==> config.mk <==
export PLATFORM = ihp-sg13g2
export DESIGN_NAME = instr_fetch
export DESIGN_NICKNAME = d
export VERILOG_FILES = /design/src/rtl/core_pkg.sv /design/src/rtl/pc_reg.sv /design/src/rtl/instr_fetch.sv
export SDC_FILE = /design/constraint.sdc
export NUM_CORES = 1
export LEC_CHECK = 0
export BUFFER_PORTS_ARGS = -buffer_cell sg13g2_buf_4
export CELL_PAD_IN_SITES_DETAIL_PLACEMENT = 0
export CELL_PAD_IN_SITES_GLOBAL_PLACEMENT = 2
export CORE_AREA = 18 18 178 181
export DETAILED_ROUTE_END_ITERATION = 12
export DIE_AREA = 0 0 196 199
export GPL_TIMING_DRIVEN = 1
export PLACE_DENSITY_LB_ADDON = 0.15
export SYNTH_ARGS = -nofsm -noshare
export SYNTH_HDL_FRONTEND = slang
export SYNTH_SLANG_ARGS = --single-unit
==> constraint.sdc <==
create_clock -name clk -period 4 [get_ports clk]
set_input_delay 1 -clock clk [delete_from_list [all_inputs] [get_ports clk]]
set_output_delay 1 -clock clk [all_outputs]
set_load 0.01 [all_outputs]
==> src/rtl/core_pkg.sv <==
// Shared fetch-stage definitions: FSM state encoding, NOP encoding and PC constants.
package core_pkg;

  localparam int unsigned XLEN = 32;
  localparam logic [XLEN-1:0] PC_STEP = 32'd4;
  localparam logic [XLEN-1:0] NOP_INSTR = 32'h0000_0013;

  typedef enum logic [1:0] {
    S_REQ  = 2'd0,
    S_WAIT = 2'd1,
    S_HOLD = 2'd2
  } fetch_state_t;

  function automatic logic [XLEN-1:0] word_align(input logic [XLEN-1:0] addr);
    return {addr[XLEN-1:2], 2'b00};
  endfunction

endpackage

==> src/rtl/pc_reg.sv <==
// Program counter: synchronous reset, load (redirect) over increment over hold, single cycle.
// Always word aligned; no backpressure of its own, the fetch FSM decides when it moves.
module pc_reg
  import core_pkg::*;
#(
  parameter logic [XLEN-1:0] RESET_PC = 32'h0000_0000
) (
  input  logic            clk,
  input  logic            rst,
  input  logic            load,
  input  logic [XLEN-1:0] load_pc,
  input  logic            inc,
  output logic [XLEN-1:0] pc
);

  always_ff @(posedge clk) begin
    if (rst) begin
      pc <= word_align(RESET_PC);
    end else if (load) begin
      pc <= word_align(load_pc);
    end else if (inc) begin
      // Natural 32-bit wrap: 32'hFFFF_FFFC steps to 0.
      pc <= word_align(pc + PC_STEP);
    end
  end

endmodule

==> src/rtl/instr_fetch.sv <==
// Fetch stage: one outstanding imem read, 3-cycle minimum per instruction.
// Holds instr_out/instr_pc until instr_ready; redirect flushes in-flight or held work.
module instr_fetch
  import core_pkg::*;
#(
  parameter logic [31:0] RESET_PC = 32'h0000_0000,
  parameter int unsigned XLEN_P   = 32
) (
  input  logic        clk,
  input  logic        rst,
  output logic        imem_req_valid,
  input  logic        imem_req_ready,
  output logic [31:0] imem_req_addr,
  input  logic        imem_rsp_valid,
  input  logic [31:0] imem_rsp_data,
  input  logic        redirect_valid,
  input  logic [31:0] redirect_pc,
  output logic        instr_valid,
  input  logic        instr_ready,
  output logic [31:0] instr_out,
  output logic [31:0] instr_pc
);

  fetch_state_t    state, state_nxt;
  logic            drop, drop_nxt;
  logic            pc_load, pc_inc, capture;
  logic [XLEN-1:0] pc;
  logic [XLEN-1:0] instr_out_q, instr_pc_q;

  pc_reg #(
    .RESET_PC (RESET_PC)
  ) u_pc_reg (
    .clk     (clk),
    .rst     (rst),
    .load    (pc_load),
    .load_pc (redirect_pc),
    .inc     (pc_inc),
    .pc      (pc)
  );

  always_ff @(posedge clk) begin
    if (rst) begin
      state       <= S_REQ;
      drop        <= 1'b0;
      instr_out_q <= NOP_INSTR;
      instr_pc_q  <= word_align(RESET_PC);
    end else begin
      state <= state_nxt;
      drop  <= drop_nxt;
      if (capture) begin
        instr_out_q <= imem_rsp_data;
        instr_pc_q  <= pc;
      end
    end
  end

  always_comb begin
    state_nxt = state;
    drop_nxt  = drop;
    pc_load   = 1'b0;
    pc_inc    = 1'b0;
    capture   = 1'b0;
    unique case (state)
      S_REQ: begin
        if (redirect_valid) begin
          pc_load = 1'b1;
        end else if (imem_req_ready) begin
          state_nxt = S_WAIT;
        end
      end
      S_WAIT: begin
        if (redirect_valid && imem_rsp_valid) begin
          pc_load   = 1'b1;
          drop_nxt  = 1'b0;
          state_nxt = S_REQ;
        end else if (redirect_valid) begin
          // Response still owed for the old PC; mark it for discard.
          pc_load  = 1'b1;
          drop_nxt = 1'b1;
        end else if (imem_rsp_valid && drop) begin
          drop_nxt  = 1'b0;
          state_nxt = S_REQ;
        end else if (imem_rsp_valid) begin
          capture   = 1'b1;
          pc_inc    = 1'b1;
          state_nxt = S_HOLD;
        end
      end
      S_HOLD: begin
        if (redirect_valid) begin
          pc_load   = 1'b1;
          state_nxt = S_REQ;
        end else if (instr_ready) begin
          state_nxt = S_REQ;
        end
      end
      default: begin
        state_nxt = S_REQ;
        drop_nxt  = 1'b0;
      end
    endcase
  end

  assign imem_req_valid = (state == S_REQ) && !redirect_valid && !rst;
  assign imem_req_addr  = pc;
  assign instr_valid    = (state == S_HOLD);
  assign instr_out      = instr_out_q;
  assign instr_pc       = instr_pc_q;

endmodule
==> impl_metrics.ini, run 1 <==
[floorplan]
initial_utilization_pct = 34.9
core-area_um2 = 25300
io-pin-count = 168
die_w_um = 196
die_h_um = 199
rows = 42
die-area_um2 = 39000
taps = 0

[drt]
viasPerCell = 5.46
dr_total_vias = 4546
drc = 0
drt_iter0_markers = 139
ant_nets = 0
firstDrtPassIters = 4
wl_per_cell_um = 26.5
drt_wl_total_mm = 22.1

[setup_path]
startpoint_type = input port
worst_setup_path_end_kind = primary output
criticalPathCategory = in -> out
path_buf_inv = 2
crit_path_max_fanout = 6
cp_data_arrival_time_ps = 1520
cp_common_cell = buf_4
cp_data_required_time_ps = 3000
crit_family = simple AND/OR/NAND/NOR gates
path_cells = buf_4 > or2_1 > nor3_1 > buf_4
critPathSlowestCell = or2_1
slowest_delay_ps = 180

[grt]
grt_pass1_vias = 4758
grt_pass1_wl_mm = 34.0
grt_overflow = 0
grt_usage_pct = 7.74
antenna_found_initial = 0
grt_max_degree = 17

[sta]
period_needed_ps = 2520
drv_fanout = 1
slew_viol_final = 0
hold_viol = 0
fin_skew_ps = 17.9
worst_pin_slew_ps = 444
slew_headroom_pct = 82.3
setup_tns_ps = 0
fmaxAchievable_mhz = 397
rsz0062_at_grt = false
fin_ws_ps = 1480
layout_worst_path_cycle_share_pct = 63.0
finalSetupViolCount = 0

[pwr]
p_per_area_nw_per_um2 = 189
switching_share_pct = 16.0
peakVddDrop_uv = 2050
p_total_uw = 2360
p_seq_share_pct = 56.3
comb_power_share_pct = 6.1
p_leak_uw = 0.876
power_frac_clock_pct = 37.6
p_int_uw = 1980
p_sw_uw = 379

[layout]
area_delta_synth_final_pct = 41.9
nets = 904
post-route-util_pct = 49.5
n_antenna_cell = 0
finalNonFillerCells = 833
largest_reg_flops = 32
drive_above_1_share_pct = 22.3

[clock_network]
cts_hold_buf = 0
clock_latency_ps = 310
cts_made_buffers = 17
tritoncts = done
clk_root_buffer_cell = buf_8
path_clk_slew_ps = 30
post_cts_resized = 0
clockBufferDepth = 2
cts_setup_buffers = 0
htree_levels = 4
cts_sinks = 95

[place]
dp_hpwl_mm = 17.8
port_buffers = 161
dp_cells = 815
place_congestion = 0.559
dp_slack_ps = 1240

[yosys]
ys_ff_latch = 95
synth.yosys.seq_area_share_pct = 52.8
synth_ff_type = dfrbpq_1
ys_types = 34
syn_area_um2 = 8820
avgSynthCellArea_um2 = 15.8
yosysWarnings = 1
synthesis.instances = 559

[job]
max_cap_viol_count = 0

[outcome]
status = finished with violations
violations = fanout limit

[min_path]
hold_path.class = reg -> reg
cells by family (layout without fill, tap and decap cells):
kind of cell,Yosys count,in the layout,synth area share (%)
simple gates,246,246,23.1
compound gates,134,134,14.9
flops,95,95,52.8
buf+inv,67,244,6.19
mux,10,10,2.06
xor+xnor,5,5,0.823
other cells,2,99,0.165
area by class of cell:
cell class / count / area (um2)
timing repair buffer: 211 / 2700
clock inverter: 1 / 5.44
tie: 99 / 719
fill: 1508 / 12800
inverter: 15 / 81.6
clock buffer: 17 / 749
sequential: 95 / 4650
multi-input combinational: 395 / 3600
final timing paths:
path | from | depth (start not counted) | slack (ps) | endpoint
hold reg to reg | drop$_SDFFE_PP0P_ | 2 | 290 | drop$_SDFFE_PP0P_
setup / recovery | redirect_valid | 4 | 1480 | imem_req_valid
setup reg to reg | state[0]$_SDFFE_PP0P_ | 8 | 2040 | u_pc_reg.pc[9]$_SDFFE_PP0P_
hold / removal | drop$_SDFFE_PP0P_ | 2 | 290 | drop$_SDFFE_PP0P_
synthesized netlist by cell type, types with 4 or more instances:
cell type | number | area share [%]
dfrbpq_1 | 95 | 53
a21o_1 | 6 | 0.86
a21oi_1 | 87 | 9.0
inv_1 | 15 | 0.93
buf_2 | 5 | 0.51
nand2_1 | 149 | 12
or2_1 | 4 | 0.41
a22oi_1 | 10 | 1.2
nor3_1 | 15 | 1.5
nor2_1 | 18 | 1.5
mux2_1 | 10 | 2.1
nand3_1 | 20 | 2.1
and4_1 | 5 | 0.82
nor4_1 | 7 | 0.86
o21ai_1 | 21 | 2.2
a221oi_1 | 8 | 1.3
buf_1 | 40 | 3.3
and2_1 | 5 | 0.51
nand4_1 | 9 | 1.1
xor2_1 | 4 | 0.66
buf_4 | 4 | 0.66
through the flow:
stage	area, um2	hold WS (ps)
after floorplan	9520	266
after global placement	11800	279
after detailed placement	11800	285
after CTS	12500	293
after global routing	12500	312
final	12500	289
power by group through the flow:
stage / Clock [uW] / Sequential [uW] / Combinational, uW
after floorplan: 0 / 1340 / 63.3
after global placement: 0 / 1340 / 143
after detailed placement: 0 / 1340 / 145
after CTS: 907 / 1330 / 145
after global routing: 945 / 1330 / 160
final: 888 / 1330 / 145
metal layers:
metal	vias up	share of wire, %	routed length [um]	global-route usage [%]
Metal1	2430	-	-	-
Metal2	2073	54	12000	19.5
Metal3	43	45	9920	12.3
Metal4	0	0.81	178	0
Metal5	-	0	0	0
placed cells by master (no fill, tap or decap), types with 2 or more instances in the layout:
master    instances
nor3_1           15
nor4_1            7
a221oi_1          8
nand3_1          20
nand3b_1          3
nor2_1           18
xor2_1            4
nor2b_1           3
buf_2             2
nand4_1           9
tielo             4
o21ai_1          21
nand2_1         149
a21oi_1          87
nand2b_1          2
buf_1            48
buf_4           161
a22oi_1          10
tiehi            95
dfrbpq_1         95
and2_1            5
or2_1             4
buf_16           16
mux2_1           10
and4_1            5
inv_1            16
a21o_1            6
a21oi_2           2
nor4_2            2
worst register-to-register path, stage delays in order (launching register included):
cell	delay (ps)
dfrbpq_1	250
nand3b_1	310
nor2_1	360
buf_1	230
buf_2	180
buf_2	160
mux2_1	180
a221oi_1	130
nor2_1	50
Note: power is estimated with default switching activity, not from simulation.
==> run 2, diff against run 1 <==
Settings changed: CORE_AREA 18 18 178 181 to 18 18 183 186, DIE_AREA 0 0 196 199 to 0 0 201 204.
Clock period 4 ns to 2.4 ns, I/O delays scaled along.
==> run 2 against run 1 <==
Effect of this change: the run still ends with fanout limit unresolved; final area rose by 0.45%; final cell count rose by 0.60%; sequential power is 67% higher; critical endpoint unchanged; largest power group unchanged; highest routed layer is now Metal5.
==> impl_metrics.ini, run 2 (same netlist as run 1, synthesis figures left out) <==
[drt]
drc = 0
ant_nets = 0
firstDrtPassIters = 4
routed-wl-metal4_um = 189
drt_wl_total_mm = 22.4
viasPerCell = 5.36
drt-metal2-wl_mm = 12.0
dr_total_vias = 4488
drt_iter0_markers = 138
dr_wl_metal3_mm = 10.2
wl_per_cell_um = 26.7

[grt]
grt_use_metal4_pct = 0.0316
grt_usage_pct = 7.33
gr-max-usage-layer = Metal2
grt_overflow = 0
grt_max_degree = 17
metal2_usage_pct = 17.7
metal3_usage_pct = 12.1
grt_pass1_wl_mm = 34.0
antenna_found_initial = 0
grt_pass1_vias = 4751

[floorplan]
core-area_um2 = 27400
die-area_um2 = 41000
taps = 0
io-pin-count = 168
die_w_um = 201
die_h_um = 204
initial_utilization_pct = 32.2
rows = 44

[place]
dp_cells = 820
dp_hpwl_mm = 18.2
port_buffers = 161
dp_slack_ps = 428
place_congestion = 0.552

[sta]
fmaxAchievable_mhz = 591
setup_tns_ps = 0
fin_skew_ps = 14.6
drv_fanout = 1
finalSetupViolCount = 0
fin_ws_ps = 708
worst_pin_slew_ps = 468
layout_worst_path_cycle_share_pct = 70.5
slew_viol_final = 0
slew_headroom_pct = 81.3
hold_viol = 0
period_needed_ps = 1690
rsz0062_at_grt = false
holdWs_ps = 291

[layout]
finalNonFillerCells = 838
final_common_cell = buf_4
nets = 909
largest_reg_flops = 32
area_delta_synth_final_pct = 42.6
drive_above_1_share_pct = 22.2
mostFrequentLayoutCells = 162 x buf_4, 149 x nand2_1, 95 x dfrbpq_1, 95 x tiehi, 87 x a21oi_1
n_antenna_cell = 0

[clock_network]
clockBufferDepth = 2
tritoncts = done
cts_hold_buf = 0
clock_latency_ps = 310
path_clk_slew_ps = 30
post_cts_resized = 0
htree_levels = 4
cts_made_buffers = 17
cts_setup_buffers = 0
cts_sinks = 95
clk_root_buffer_cell = buf_8

[pwr]
p_per_area_nw_per_um2 = 313
p_seq_share_pct = 56.5
comb_power_share_pct = 6.1
switching_share_pct = 15.8
power_frac_clock_pct = 37.4
peakVddDrop_uv = 3720
p_leak_uw = 0.993
p_sw_uw = 623
p_int_uw = 3310
p_total_uw = 3930

[setup_path]
criticalPathCategory = in -> out
cp_data_required_time_ps = 1800
crit_path_max_fanout = 6
startpoint_type = input port
worst_setup_path_end_kind = primary output
cp_data_arrival_time_ps = 1090

[outcome]
violations = fanout limit
status = finished with violations

[min_path]
hold_path.class = reg -> reg

[job]
max_cap_viol_count = 0
run 2: cell count changes in the layout (fill, tap and decap cells not counted):
cell   change
buf_4      +1
buf_2      -2
buf_8      +1
buf_1      +5
run 2: routing by layer:
layer,share of wire (%),up-vias
Metal5,0.027,-
Metal4,0.84,2
Metal3,45,53
Metal2,54,1994
Metal1,-,2439
run 2: metrics by stage:
step                instance area (um2)  utilization [%]
floorplan                          9520                -
global placement                  11800             43.2
detailed placement                11800             43.2
CTS                               12600             45.9
global route                      12600             45.9
finish                            12600             45.9
run 2: worst max-delay path: stages:
cell and delay, ps:
buf_4 60, or2_1 180, nor3_1 120, buf_4 130
run 2: worst paths after layout:
check	from	endpoint	slack [ps]	cells past startpoint
max	redirect_valid	imem_req_valid	710	4
min	drop$_SDFFE_PP0P_	drop$_SDFFE_PP0P_	290	2
max reg2reg	u_pc_reg.pc[2]$_SDFFE_PP0P_	u_pc_reg.pc[30]$_SDFFE_PP0P_	770	6
min reg2reg	drop$_SDFFE_PP0P_	drop$_SDFFE_PP0P_	290	2
run 2: area by class of cell:
cell class	instances	area (um2)
timing repair buffer	216	2760
inverter	15	81.6
clock buffer	17	749
fill	1706	14800
tie	99	719
sequential	95	4650
clock inverter	1	5.44
multi-input combinational	395	3600
run 2: power groups by stage:
stage               Combinational, uW  Sequential, uW  Clock (uW)
floorplan                         105            2230           0
global placement                  240            2240           0
detailed placement                242            2240           0
CTS                               243            2220        1510
global route                      268            2220        1580
finish                            241            2220        1470
==> run 3, diff against run 2 <==
Clock period 2.4 ns to 1.6 ns, I/O delays scaled along.
==> run 3 against run 2 <==
Effect of this change: the flow still finishes with violations (fanout limit); routed wire length increased by 1.1%; total power increased by 50%; clock power increased by 50%; sequential power increased by 50%; setup slack got worse by 570 ps; critical path type is now reg -> reg; largest power group unchanged; highest routed layer is now Metal4.
==> impl_metrics.ini, run 3 (same netlist as run 1, synthesis figures left out) <==
[outcome]
status = finished with violations
violations = fanout limit

[sta]
slew_headroom_pct = 86.2
fmaxAchievable_mhz = 684
worst_pin_slew_ps = 345
finalSetupViolCount = 0
fin_skew_ps = 2.63
period_needed_ps = 1460
layout_worst_path_cycle_share_pct = 91.4
slew_viol_final = 0
rsz0062_at_grt = false
drv_fanout = 1
setup_tns_ps = 0
hold_viol = 0

[layout]
n_antenna_cell = 0
mostFrequentLayoutCells = 164 x buf_4, 149 x nand2_1, 95 x dfrbpq_1, 95 x tiehi, 87 x a21oi_1
drive_above_1_share_pct = 23.4
largest_reg_flops = 32
nets = 930
final_common_cell = buf_4
finalNonFillerCells = 859
area_delta_synth_final_pct = 45.2

[clock_network]
tritoncts = done
post_cts_resized = 0
htree_levels = 4
path_clk_slew_ps = 30
clockBufferDepth = 2
cts_made_buffers = 17
cts_sinks = 95
clk_root_buffer_cell = buf_8
clock_latency_ps = 300

[setup_path]
crit_path_max_fanout = 7
critical_path.startpoint = u_pc_reg.pc[5]$_SDFFE_PP0P_
criticalPathCategory = reg -> reg
path_buf_inv = 2
critPathSlowestCell = or4_2
crit_family = simple AND/OR/NAND/NOR gates
worst_setup_path_end_kind = flop
slowest_delay_ps = 320
cp-endpoint = u_pc_reg.pc[30]$_SDFFE_PP0P_
cp_data_arrival_time_ps = 1630
worstReg2RegEnd = u_pc_reg.pc[30]$_SDFFE_PP0P_
path_depth = 7
path_cells = nand4_1 > buf_2 > or4_2 > buf_1 > nor4_1 > o21ai_1 > a21oi_1
reg2regPathDepth = 7
startpoint_type = flop
rr_startpoint = u_pc_reg.pc[5]$_SDFFE_PP0P_
r2r_slack_ps = 140
cp_data_required_time_ps = 1770

[pwr]
switching_share_pct = 15.9
p_per_area_nw_per_um2 = 462
peakVddDrop_uv = 5670
p_seq_share_pct = 56.2
p_int_uw = 4970
power_frac_clock_pct = 37.4
comb_power_share_pct = 6.5
p_sw_uw = 942
p_leak_uw = 0.983

[grt]
grt_usage_pct = 7.45
grt_overflow = 0
antenna_found_initial = 0
grt_pass1_wl_mm = 34.6
grt_pass1_vias = 4921
grt_max_degree = 17

[floorplan]
io-pin-count = 168
die-area_um2 = 41000
taps = 0
die_w_um = 201
core-area_um2 = 27400
initial_utilization_pct = 32.2
die_h_um = 204
rows = 44

[drt]
drc = 0
drt_wl_total_mm = 22.6
drt_iter0_markers = 203
dr_total_vias = 4573
viasPerCell = 5.32
ant_nets = 0
wl_per_cell_um = 26.3
firstDrtPassIters = 4

[place]
port_buffers = 161
place_congestion = 0.554
dp_hpwl_mm = 18.5
dp_cells = 840

[min_path]
hold_path.class = in -> reg

[job]
max_cap_viol_count = 0
[run 3: cell types whose count changed in the layout (fill, tap and decap cells not counted)]
cell,change
buf_4,+2
buf_1,+6
buf_2,+10
buf_8,+3
[run 3: timing repair]
action	4_1_cts	5_1_grt
hold buffers	0	0
setup endpoints to repair	0	8
setup buffers	0	1
hold endpoints to repair	0	0
[run 3: stage by stage]
stage | hold WS [ps] | worst slack [ps] | util [%] | total power, uW | instance area, um2
after floorplan | 266 | 240 | - | 3510 | 9520
after global placement | 279 | 51.3 | 44.0 | 3730 | 12000
after detailed placement | 286 | 36.2 | 44.0 | 3730 | 12000
after CTS | 245 | 77.0 | 46.7 | 5980 | 12800
after global routing | 248 | 8.40 | 46.8 | 6120 | 12800
final | 265 | 137 | 46.8 | 5910 | 12800
[run 3: worst min-delay path: stages]
cell and delay, ps:
buf_4 60, nand2_1 30, a21oi_1 40
[run 3: power groups by stage]
stage | clock network [uW] | logic, uW | registers, uW
floorplan | 0 | 158 | 3350
global placement | 0 | 379 | 3350
detailed placement | 0 | 383 | 3350
CTS | 2270 | 385 | 3320
global route | 2370 | 425 | 3330
finish | 2210 | 382 | 3320
[run 3: how the worst min path moves through the flow]
stage	startpoint	to	slack, ps	depth (start not counted)
final	redirect_pc[12]	u_pc_reg.pc[12]$_SDFFE_PP0P_	270	3
after global routing	redirect_pc[12]	u_pc_reg.pc[12]$_SDFFE_PP0P_	250	3
after CTS	redirect_pc[11]	u_pc_reg.pc[11]$_SDFFE_PP0P_	240	3
after detailed placement	drop$_SDFFE_PP0P_	drop$_SDFFE_PP0P_	290	2
after global placement	drop$_SDFFE_PP0P_	drop$_SDFFE_PP0P_	280	2
after floorplan	drop$_SDFFE_PP0P_	drop$_SDFFE_PP0P_	270	2
[run 3: final cells by class]
class	count	area, um2
clock buffers	17	749
clock inverters	1	5.44
multi-input cells	395	3600
flip-flops and latches	95	4650
tie cells	99	719
inverters	15	81.6
repair buffers	237	2990
fillers	1690	14600
[run 3: routing by layer]
| layer | track usage (%) | wire (um) | vias to the layer above |
|---|---|---|---|
| Metal1 | - | - | 2482 |
| Metal2 | 18.0 | 12100 | 2045 |
| Metal3 | 12.3 | 10300 | 46 |
| Metal4 | 0.0211 | 193 | 0 |
| Metal5 | 0 | 0 | - |
